===== src/rtl/branch_sequencer.sv =====
// ---------------------------------------------------------------------------
// branch_sequencer
//
// Sub-sequencer for the conditional branch instructions (brzr/brnz/brpl/brmi).
// Main control pulses Start. The block then walks the datapath through five
// microsteps:
//   RA  : put R[ra] on the bus
//   CON : hold the bus and strobe the CON flip-flop
//   PC  : PC -> Y
//   OFF : Y + C -> Z
//   WB  : Z -> PC, but only when the CON flip-flop reported "condition met"
// It also keeps saturating branch statistics for debug readout.
//
// Every control output is a flop that loads on the same edge as the state
// register. The outputs are therefore glitch-free, and each one is valid for
// exactly the cycle its state occupies.
//
// Parameters
//   CNT_W   width of the statistics counters
//   ADD_OP  ALU opcode driven during the offset-add step
//
// Ports
//   clock        in   system clock, rising-edge active
//   reset        in   synchronous, active-high; clears FSM, outputs, counters
//   Start        in   one-cycle request from main control (sampled in IDLE)
//   ConFFOut     in   CON flip-flop result (1 = branch condition met)
//   Gra          out  select R[ra] via the IR ra field
//   Rout         out  drive the selected register onto the bus
//   ConIn        out  CON flip-flop evaluate strobe
//   PCout        out  drive PC onto the bus
//   Yin          out  load Y
//   Cout         out  drive the sign-extended C field onto the bus
//   AluOp        out  ALU operation (ADD_OP in OFF, else 0)
//   Zin          out  load Z
//   ZLowout      out  drive Z[31:0] onto the bus
//   PCin         out  load PC from the bus
//   Busy         out  high whenever the FSM is not idle
//   Done         out  one-cycle completion pulse
//   Taken        out  outcome of the last completed branch
//   BranchCount  out  completed branches, saturating
//   TakenCount   out  completed taken branches, saturating
// ---------------------------------------------------------------------------
module branch_sequencer #(
   parameter int         CNT_W  = 16,
   parameter logic [4:0] ADD_OP = 5'b00011
) (
   input  logic             clock,
   input  logic             reset,
   input  logic             Start,
   input  logic             ConFFOut,
   output logic             Gra,
   output logic             Rout,
   output logic             ConIn,
   output logic             PCout,
   output logic             Yin,
   output logic             Cout,
   output logic [4:0]       AluOp,
   output logic             Zin,
   output logic             ZLowout,
   output logic             PCin,
   output logic             Busy,
   output logic             Done,
   output logic             Taken,
   output logic [CNT_W-1:0] BranchCount,
   output logic [CNT_W-1:0] TakenCount
);

   localparam logic [2:0] S_IDLE = 3'd0;
   localparam logic [2:0] S_RA   = 3'd1;
   localparam logic [2:0] S_CON  = 3'd2;
   localparam logic [2:0] S_PC   = 3'd3;
   localparam logic [2:0] S_OFF  = 3'd4;
   localparam logic [2:0] S_WB   = 3'd5;

   // Increment that sticks at all-ones instead of wrapping.
   function automatic logic [CNT_W-1:0] sat_inc(input logic [CNT_W-1:0] v);
      if (&v) begin
         return v;
      end
      return v + CNT_W'(1);
   endfunction

   logic [2:0]       state_q,   state_d;
   logic             gra_q,     gra_d;
   logic             rout_q,    rout_d;
   logic             conin_q,   conin_d;
   logic             pcout_q,   pcout_d;
   logic             yin_q,     yin_d;
   logic             cout_q,    cout_d;
   logic [4:0]       aluop_q,   aluop_d;
   logic             zin_q,     zin_d;
   logic             zlowout_q, zlowout_d;
   logic             pcin_q,    pcin_d;
   logic             busy_q,    busy_d;
   logic             done_q,    done_d;
   logic             taken_q,   taken_d;
   logic [CNT_W-1:0] bcnt_q,    bcnt_d;
   logic [CNT_W-1:0] tcnt_q,    tcnt_d;
   logic             finish;

   // Next state. Start matters only in IDLE. Requests that arrive mid-sequence
   // are dropped, not queued.
   always_comb begin
      state_d = state_q;
      case (state_q)
         S_IDLE:  state_d = Start ? S_RA : S_IDLE;
         S_RA:    state_d = S_CON;
         S_CON:   state_d = S_PC;
         S_PC:    state_d = S_OFF;
         S_OFF:   state_d = S_WB;
         S_WB:    state_d = S_IDLE;
         default: state_d = S_IDLE;
      endcase
   end

   // Outputs are decoded from the *next* state, so they register together with
   // the state. ConIn thus rises one full cycle after R[ra] first reaches the
   // bus.
   always_comb begin
      gra_d     = 1'b0;
      rout_d    = 1'b0;
      conin_d   = 1'b0;
      pcout_d   = 1'b0;
      yin_d     = 1'b0;
      cout_d    = 1'b0;
      aluop_d   = 5'd0;
      zin_d     = 1'b0;
      zlowout_d = 1'b0;
      pcin_d    = 1'b0;
      case (state_d)
         S_RA: begin
            gra_d  = 1'b1;
            rout_d = 1'b1;
         end
         S_CON: begin
            gra_d   = 1'b1;
            rout_d  = 1'b1;
            conin_d = 1'b1;
         end
         S_PC: begin
            pcout_d = 1'b1;
            yin_d   = 1'b1;
         end
         S_OFF: begin
            cout_d  = 1'b1;
            aluop_d = ADD_OP;
            zin_d   = 1'b1;
         end
         S_WB: begin
            // The condition is captured on the edge entering WB. A not-taken
            // branch leaves PC alone, because fetch already advanced it.
            zlowout_d = 1'b1;
            pcin_d    = ConFFOut;
         end
         default: ;
      endcase
   end

   // Completion bookkeeping happens on the WB -> IDLE edge.
   assign finish  = (state_q == S_WB);
   assign busy_d  = (state_d != S_IDLE);
   assign done_d  = finish;
   assign taken_d = finish ? pcin_q : taken_q;
   assign bcnt_d  = finish ? sat_inc(bcnt_q) : bcnt_q;
   assign tcnt_d  = (finish && pcin_q) ? sat_inc(tcnt_q) : tcnt_q;

   always_ff @(posedge clock) begin
      if (reset) begin
         state_q   <= S_IDLE;
         gra_q     <= 1'b0;
         rout_q    <= 1'b0;
         conin_q   <= 1'b0;
         pcout_q   <= 1'b0;
         yin_q     <= 1'b0;
         cout_q    <= 1'b0;
         aluop_q   <= 5'd0;
         zin_q     <= 1'b0;
         zlowout_q <= 1'b0;
         pcin_q    <= 1'b0;
         busy_q    <= 1'b0;
         done_q    <= 1'b0;
         taken_q   <= 1'b0;
         bcnt_q    <= '0;
         tcnt_q    <= '0;
      end else begin
         state_q   <= state_d;
         gra_q     <= gra_d;
         rout_q    <= rout_d;
         conin_q   <= conin_d;
         pcout_q   <= pcout_d;
         yin_q     <= yin_d;
         cout_q    <= cout_d;
         aluop_q   <= aluop_d;
         zin_q     <= zin_d;
         zlowout_q <= zlowout_d;
         pcin_q    <= pcin_d;
         busy_q    <= busy_d;
         done_q    <= done_d;
         taken_q   <= taken_d;
         bcnt_q    <= bcnt_d;
         tcnt_q    <= tcnt_d;
      end
   end

   assign Gra         = gra_q;
   assign Rout        = rout_q;
   assign ConIn       = conin_q;
   assign PCout       = pcout_q;
   assign Yin         = yin_q;
   assign Cout        = cout_q;
   assign AluOp       = aluop_q;
   assign Zin         = zin_q;
   assign ZLowout     = zlowout_q;
   assign PCin        = pcin_q;
   assign Busy        = busy_q;
   assign Done        = done_q;
   assign Taken       = taken_q;
   assign BranchCount = bcnt_q;
   assign TakenCount  = tcnt_q;

endmodule


===== config.mk =====
export PLATFORM = ihp-sg13g2
export DESIGN_NAME = branch_sequencer
export DESIGN_NICKNAME = d
export VERILOG_FILES = /design/src/rtl/branch_sequencer.sv
export SDC_FILE = /design/constraint.sdc
export NUM_CORES = 1
export LEC_CHECK = 0
export BUFFER_PORTS_ARGS = -buffer_cell sg13g2_buf_4
export CAP_MARGIN = 20
export CORE_MARGIN = 24
export CORE_UTILIZATION = 55
export CTS_BUF_LIST = sg13g2_buf_2 sg13g2_buf_4 sg13g2_buf_8
export DETAILED_ROUTE_END_ITERATION = 10
export PLACE_DENSITY = 0.88
export SYNTH_ARGS = -nofsm -noshare
export SYNTH_HDL_FRONTEND = slang
export SYNTH_SLANG_ARGS = --single-unit

===== constraint.sdc =====
create_clock -name clock -period 1.6 [get_ports clock]
set_input_delay 0.08 -clock clock [delete_from_list [all_inputs] [get_ports clock]]
set_output_delay 0.08 -clock clock [all_outputs]
set_load 0.03 [all_outputs]

==> impl_metrics.yaml, run 1 <==
status:
  status: "completed"
placement:
  port_buffers: 49
  dp_cells: 338
  place.gp.congestion: 0.4770
  dp_hpwl_mm: 6.070
timing:
  hold-worst-slack_ns: 0.06045
  max_freq_mhz: 744.6
  period_needed_ns: 1.343
  finalSetupViolCount: 0
  maxSlewViolCount: 0
  relSlewSlack_pct: 87.04
  drv_fanout: 0
  tns_ns: 0
  skew_ns: 0.006630
  rsz0062_at_grt: "false"
  finalCritPeriodShare_pct: 83.94
  hold_viol_final: 0
  tightest_slew_ns: 0.3250
yosys:
  synthCells: 250
  yosysWarnings: 1
  synth_top_area_cell: "dfrbpq_1"
  yosysTopAreaCellShare_pct: 51.86
  synthTopCellsByArea: "dfrbpq_1, nor2_1, mux2_1"
  synth-main-ff-cell: "dfrbpq_1"
  synth_cell_types: 27
  syn_avg_cell_area_um2: 16.63
  synthTopCellsByCount: "dfrbpq_1, nor2_1, a21oi_1, nor3_1, inv_1"
  synth-seq-cells: 44
  synth_area_um2: 4157
  synth_most_common_cell: "dfrbpq_1"
  yosysSeqAreaShare_pct: 51.86
clocking:
  htreeDepth: 3
  numClockSinks: 44
  cts_tree: "done"
  root_buffer: "buf_4"
  clkTransAtPathRegs_ns: 0.05
  cts.path.max_buffers: 2
  cts_made_buffers: 9
  clock_latency_ns: 0.23
flow_run:
  drv_cap: 0
grt:
  first_global_vias: 1895
  antenna_found_initial: 0
  grt_pass1_wl_mm: 12.05
  gr-usage-all-layers_pct: 6.006
  overflow: 0
  grt_max_degree: 9
critical_path:
  r2r_start: "state_q[2]"
  cpMostUsedCell: "buf_1"
  crit_family: "simple AND/OR/NAND/NOR gates"
  crit_path_end_kind: "flip-flop"
  path_cells: "nand3b_1, buf_1, buf_1, nor2_1, nand3_1, a221oi_1"
  r2r_cells: 6
  crit_arrival_ns: 1.43
  r2r-end: "BranchCount[14]"
  worstPathBufferInverterCount: 2
  slowest_delay_ns: 0.26
  startpoint_type: "flip-flop"
  crit_type: "reg -> reg"
  required_ns: 1.69
  r2r_slack_ns: 0.26
  worst_path_max_delay_cell: "dfrbpq_1"
  worst-path-max-fanout: 8
routing:
  remaining_drc_errors: 0
  metal4WireLength_um: 146
  viasPerCell: 5.343
  route.vias.total: 1886
  wl_per_cell_um: 21.25
  drt-total-wl_mm: 7.500
  routed-wl-metal3_mm: 2.937
  postRouteAntennaNets: 0
  highest_layer: "Metal4"
  wl_metal2_mm: 4.416
  drtIter0Drc: 116
  firstDrtPassIters: 4
cells_and_area:
  final_util_pct: 73.30
  instances_no_fill: 353
  areaGrowthSynthToFinish_pct: 27.41
  fillCellCount: 331
  fin_nets: 355
  diodes: 0
  drive_gt1_share_pct: 17.85
power:
  combPwrFrac_pct: 5.8
  p_seq_share_pct: 72.5
  clockPowerShare_pct: 21.7
  switching_share_pct: 15.73
  p_int_mw: 1.769
  p_total_mw: 2.099
  power_density_nw_per_um2: 396.4
  switchingPower_uw: 330.2
  p_leak_nw: 151.5
  vdd_ir_drop_max_uv: 1912
hold_path:
  worstHoldEndpoint: "Rout"
  worstHoldStart: "Start"
  hold_depth: 3
  hold_class: "in -> reg"
floorplanning:
  core_um2: 7225
  tap_cells: 0
  die_area_um2: 18210
  start_util_pct: 57.53
  row_count: 22
  ios: 53
  die_y_um: 134.9
  die_w_um: 134.9
worst register-to-register path: stages, from the launching register on:
cell      delay (ns)
dfrbpq_1        0.26
nand3b_1        0.19
buf_1           0.15
buf_1           0.15
nor2_1          0.17
nand3_1         0.12
a221oi_1        0.17
sequential cells by signal, indices dropped and copies added (netlist names):
signal / count
AluOp: 1
Busy: 1
ConIn: 1
Yin: 1
Rout: 1
Done: 1
PCin: 1
TakenCount: 16
Taken: 1
BranchCount: 16
state_q: 3
ZLowout: 1
worst max path at each step:
stage	start	to	slack, ns	depth (start not counted)
after floorplan	TakenCount[7]	TakenCount[12]	0.36	4
after global placement	state_q[2]	TakenCount[8]	0.35	5
after detailed placement	state_q[2]	BranchCount[14]	0.29	6
after CTS	state_q[2]	BranchCount[14]	0.27	6
after global routing	state_q[2]	BranchCount[14]	0.07	6
final	state_q[2]	BranchCount[14]	0.26	6
cell type report:
type                       count  area (um^2)  share of cell area (%)
clock buffer                   9        130.6                   2.467
clock inverter                 4        21.77                  0.4111
inverter                      18        97.98                   1.850
multi-input combinational    167         1711                   32.31
sequential                    44         2156                   40.70
tie                           47        341.1                   6.441
timing repair buffer          64        838.3                   15.83
per-stage QoR:
| step | setup slack, ns | area (um^2) |
|---|---|---|
| after global routing | 0.07309 | 5296 |
| after CTS | 0.2739 | 5296 |
| after detailed placement | 0.2911 | 5111 |
| final | 0.2569 | 5296 |
| after floorplan | 0.3582 | 4483 |
| after global placement | 0.3458 | 5111 |
placed cells by master (no fill, tap or decap):
master,synthesis,routed
nand2_1,13,13
nor4_1,11,11
nor2_1,30,30
or3_1,2,2
dlygate4sd3_1,0,2
or2_1,6,6
nor4_2,5,5
mux2_1,11,11
nand4_1,8,8
a221oi_1,2,2
buf_4,1,58
xor2_1,1,1
tiehi,1,44
dfrbpq_1,44,44
inv_1,18,22
a21o_1,2,2
buf_1,16,13
and2_1,5,5
o21ai_1,8,8
and4_1,3,3
nor2b_1,7,7
a21oi_1,19,19
nand3b_1,2,2
nor3_1,19,19
tielo,1,3
and3_1,6,6
nand3_1,7,7
power groups by stage:
stage	Sequential (mW)	Clock [mW]	Combinational (mW)
3_5_place_dp	1.54	0	0.117
3_3_place_gp	1.54	0	0.114
2_1_floorplan	1.55	0	0.0742
4_1_cts	1.52	0.471	0.121
5_1_grt	1.52	0.511	0.136
6_report	1.52	0.456	0.122
metal layers:
metal	GRT usage [%]	vias to the layer above
Metal5	0	-
Metal4	0	0
Metal3	8.432	25
Metal2	16.58	806
Metal1	-	1055
timing repair:
item,CTS,global route
setup buffers,0,0
hold buffers,2,0
hold endpoints to repair,3,0
gates resized for setup,0,0
cell families after synthesis:
| kind of cell | after synthesis | share of synthesized area [%] |
|---|---|---|
| AND/OR/NAND/NOR | 124 | 28.81 |
| flip-flops | 44 | 51.86 |
| buffers and inverters | 37 | 6.635 |
| AO/OA/AOI/OAI | 31 | 7.202 |
| multiplexers | 11 | 4.801 |
| other | 2 | 0.3492 |
| XOR/XNOR | 1 | 0.3492 |
No activity file was read; power rests on OpenSTA's default activity.
==> run 2, diff against run 1 <==
Settings changed: ABC_AREA from default to 1, CORE_UTILIZATION 55 to 50, PLACE_DENSITY 0.88 to 0.85.
Clock period 1.6 ns to 1.2 ns, I/O delays scaled along.
==> impl_metrics.yaml, run 2 <==
timing:
  hold-worst-slack_ns: 0.06979
  relSlewSlack_pct: 92.22
  period_needed_ns: 1.636
  rsz0062_at_grt: "true"
  setup_ws_ns: -0.4362
  maxSlewViolCount: 0
  tightest_slew_ns: 0.1951
  finalSetupViolCount: 30
  drv_fanout: 0
  finalCritPeriodShare_pct: 136.4
  hold_viol_final: 0
  max_freq_mhz: 611.2
  skew_ns: 0.008681
routing:
  remaining_drc_errors: 0
  wl_metal2_mm: 5.357
  postRouteAntennaNets: 0
  highest_layer: "Metal4"
  metal4WireLength_um: 255
  drtIter0Drc: 169
  route.vias.total: 2186
  drt-total-wl_mm: 8.859
  viasPerCell: 5.002
  wl_per_cell_um: 20.27
  routed-wl-metal3_mm: 3.246
  firstDrtPassIters: 6
clocking:
  clock_latency_ns: 0.23
  root_buffer: "buf_4"
  htreeDepth: 3
  clkTransAtPathRegs_ns: 0.05
  numClockSinks: 44
  cts_made_buffers: 9
  cts_tree: "done"
  cts.path.max_buffers: 2
yosys:
  synthCells: 258
  synthTopCellsByArea: "dfrbpq_1, nor2_1, nand2_1"
  synth_top_area_cell: "dfrbpq_1"
  synth-seq-cells: 44
  yosysWarnings: 1
  yosysSeqAreaShare_pct: 53.25
  synthTopCellsByCount: "dfrbpq_1, nor2_1, nand2_1, inv_1, nand3_1"
  synth-main-ff-cell: "dfrbpq_1"
  synth_cell_types: 29
  synth_most_common_cell: "dfrbpq_1"
  syn_avg_cell_area_um2: 15.69
  synth_area_um2: 4048
  yosysTopAreaCellShare_pct: 53.25
cells_and_area:
  fillCellCount: 327
  final_util_pct: 77.26
  diodes: 0
  seq_area_um2: 2172
  final_common_cell: "buf_1"
  final_cell_mix: "buf_1, buf_4, tiehi"
  fin_nets: 436
  areaGrowthSynthToFinish_pct: 48.95
  drive_gt1_share_pct: 30.43
  multiInputGateArea_um2: 1713
floorplanning:
  start_util_pct: 51.87
  core_um2: 7804
  tap_cells: 0
  ios: 53
  die_y_um: 138.0
  row_count: 23
  die_w_um: 138.0
  die_area_um2: 19040
placement:
  place.gp.congestion: 0.4925
  port_buffers: 49
  dp_hpwl_mm: 6.550
critical_path:
  crit_path_end_kind: "flip-flop"
  critPathLaunch: "TakenCount[0]"
  crit_arrival_ns: 1.73
  startpoint_type: "flip-flop"
  r2r_start: "TakenCount[0]"
  worst-path-max-fanout: 5
  crit_type: "reg -> reg"
  required_ns: 1.30
  r2r_cells: 12
hold_path:
  hold_depth: 4
  hold_class: "in -> reg"
  worstHoldStart: "reset"
grt:
  grt_pass1_wl_mm: 13.74
  overflow: 0
  grt_max_degree: 9
  antenna_found_initial: 0
  gr-usage-all-layers_pct: 6.358
  first_global_vias: 2159
power:
  p_leak_nw: 154.4
  vdd_ir_drop_max_uv: 4010
  power_density_nw_per_um2: 474.7
  p_total_mw: 2.862
status:
  status: "complete, but fails checks"
  violations: "setup timing"
flow_run:
  drv_cap: 0
[run 2: cell count changes in the layout (fill, tap and decap cells not counted), moves of 9 or more]
cell      delta
nand2_2     +10
nor2_2      +16
nor3_1      -17
dfrbpq_2     +9
nand3_1     +13
buf_2       +14
mux2_1      -11
nor3_2      +10
dfrbpq_1     -9
nand2_1     +10
buf_1       +52
nor4_1      -11
xnor2_1     +11
[run 2: critical path, stage by stage, from the launching register on]
cell	delay, ns
dfrbpq_2	0.20
nand2_2	0.05
nor3_2	0.08
nand4_1	0.19
nor3_2	0.13
nand4_1	0.18
nor3_2	0.11
nand3_1	0.14
buf_2	0.11
nand2_2	0.08
buf_2	0.12
nand2_2	0.04
a21oi_1	0.06
[run 2: worst paths after layout]
check                           slack, ns             end
worst max-delay path                -0.44  TakenCount[11]
worst min register to register       0.32           Taken
worst min-delay path                 0.07      state_q[1]
worst max register to register      -0.44  TakenCount[11]
[run 2: cell families after synthesis]
family / Yosys count / synth area share, %
simple gates: 131 / 28.19
flops: 44 / 53.25
buf+inv: 42 / 7.710
compound gates: 28 / 6.543
xor+xnor: 11 / 3.944
other cells: 2 / 0.3586
[run 2: power by group]
part	internal (mW)	switching [mW]
Sequential	2.01	0.00876
Combinational	0.0619	0.103
Clock	0.333	0.342
Total	2.41	0.454
[run 2: routing by layer]
layer,up-vias,global-route usage [%]
Metal5,-,0
Metal4,0,0.09579
Metal3,43,8.616
Metal2,972,17.86
Metal1,1171,-
[run 2: per-stage QoR]
step	cells	setup slack (ns)	cell area, um^2	setup TNS, ns
after global routing	437	-0.5293	6029	-10.02
after CTS	430	-0.3746	5839	-5.595
after detailed placement	404	-0.3792	5489	-5.208
after global placement	404	-0.2130	5489	-3.363
final	437	-0.4362	6029	-6.590
after floorplan	303	-0.5033	4418	-7.859
[run 2: cell type report]
class | count | area share, %
Tie cell | 47 | 5.658
Clock buffer | 12 | 2.618
Sequential cell | 44 | 36.02
Timing Repair Buffer | 134 | 24.16
Clock inverter | 4 | 0.3611
Inverter | 26 | 2.769
Multi-Input combinational cell | 170 | 28.41
[run 2: timing repair]
item,4_1_cts,5_1_grt
hold endpoints to repair,5,0
setup buffers,7,9
hold buffers,4,0
pin swaps,16,13
setup endpoints to repair,30,32
gates resized for setup,12,30
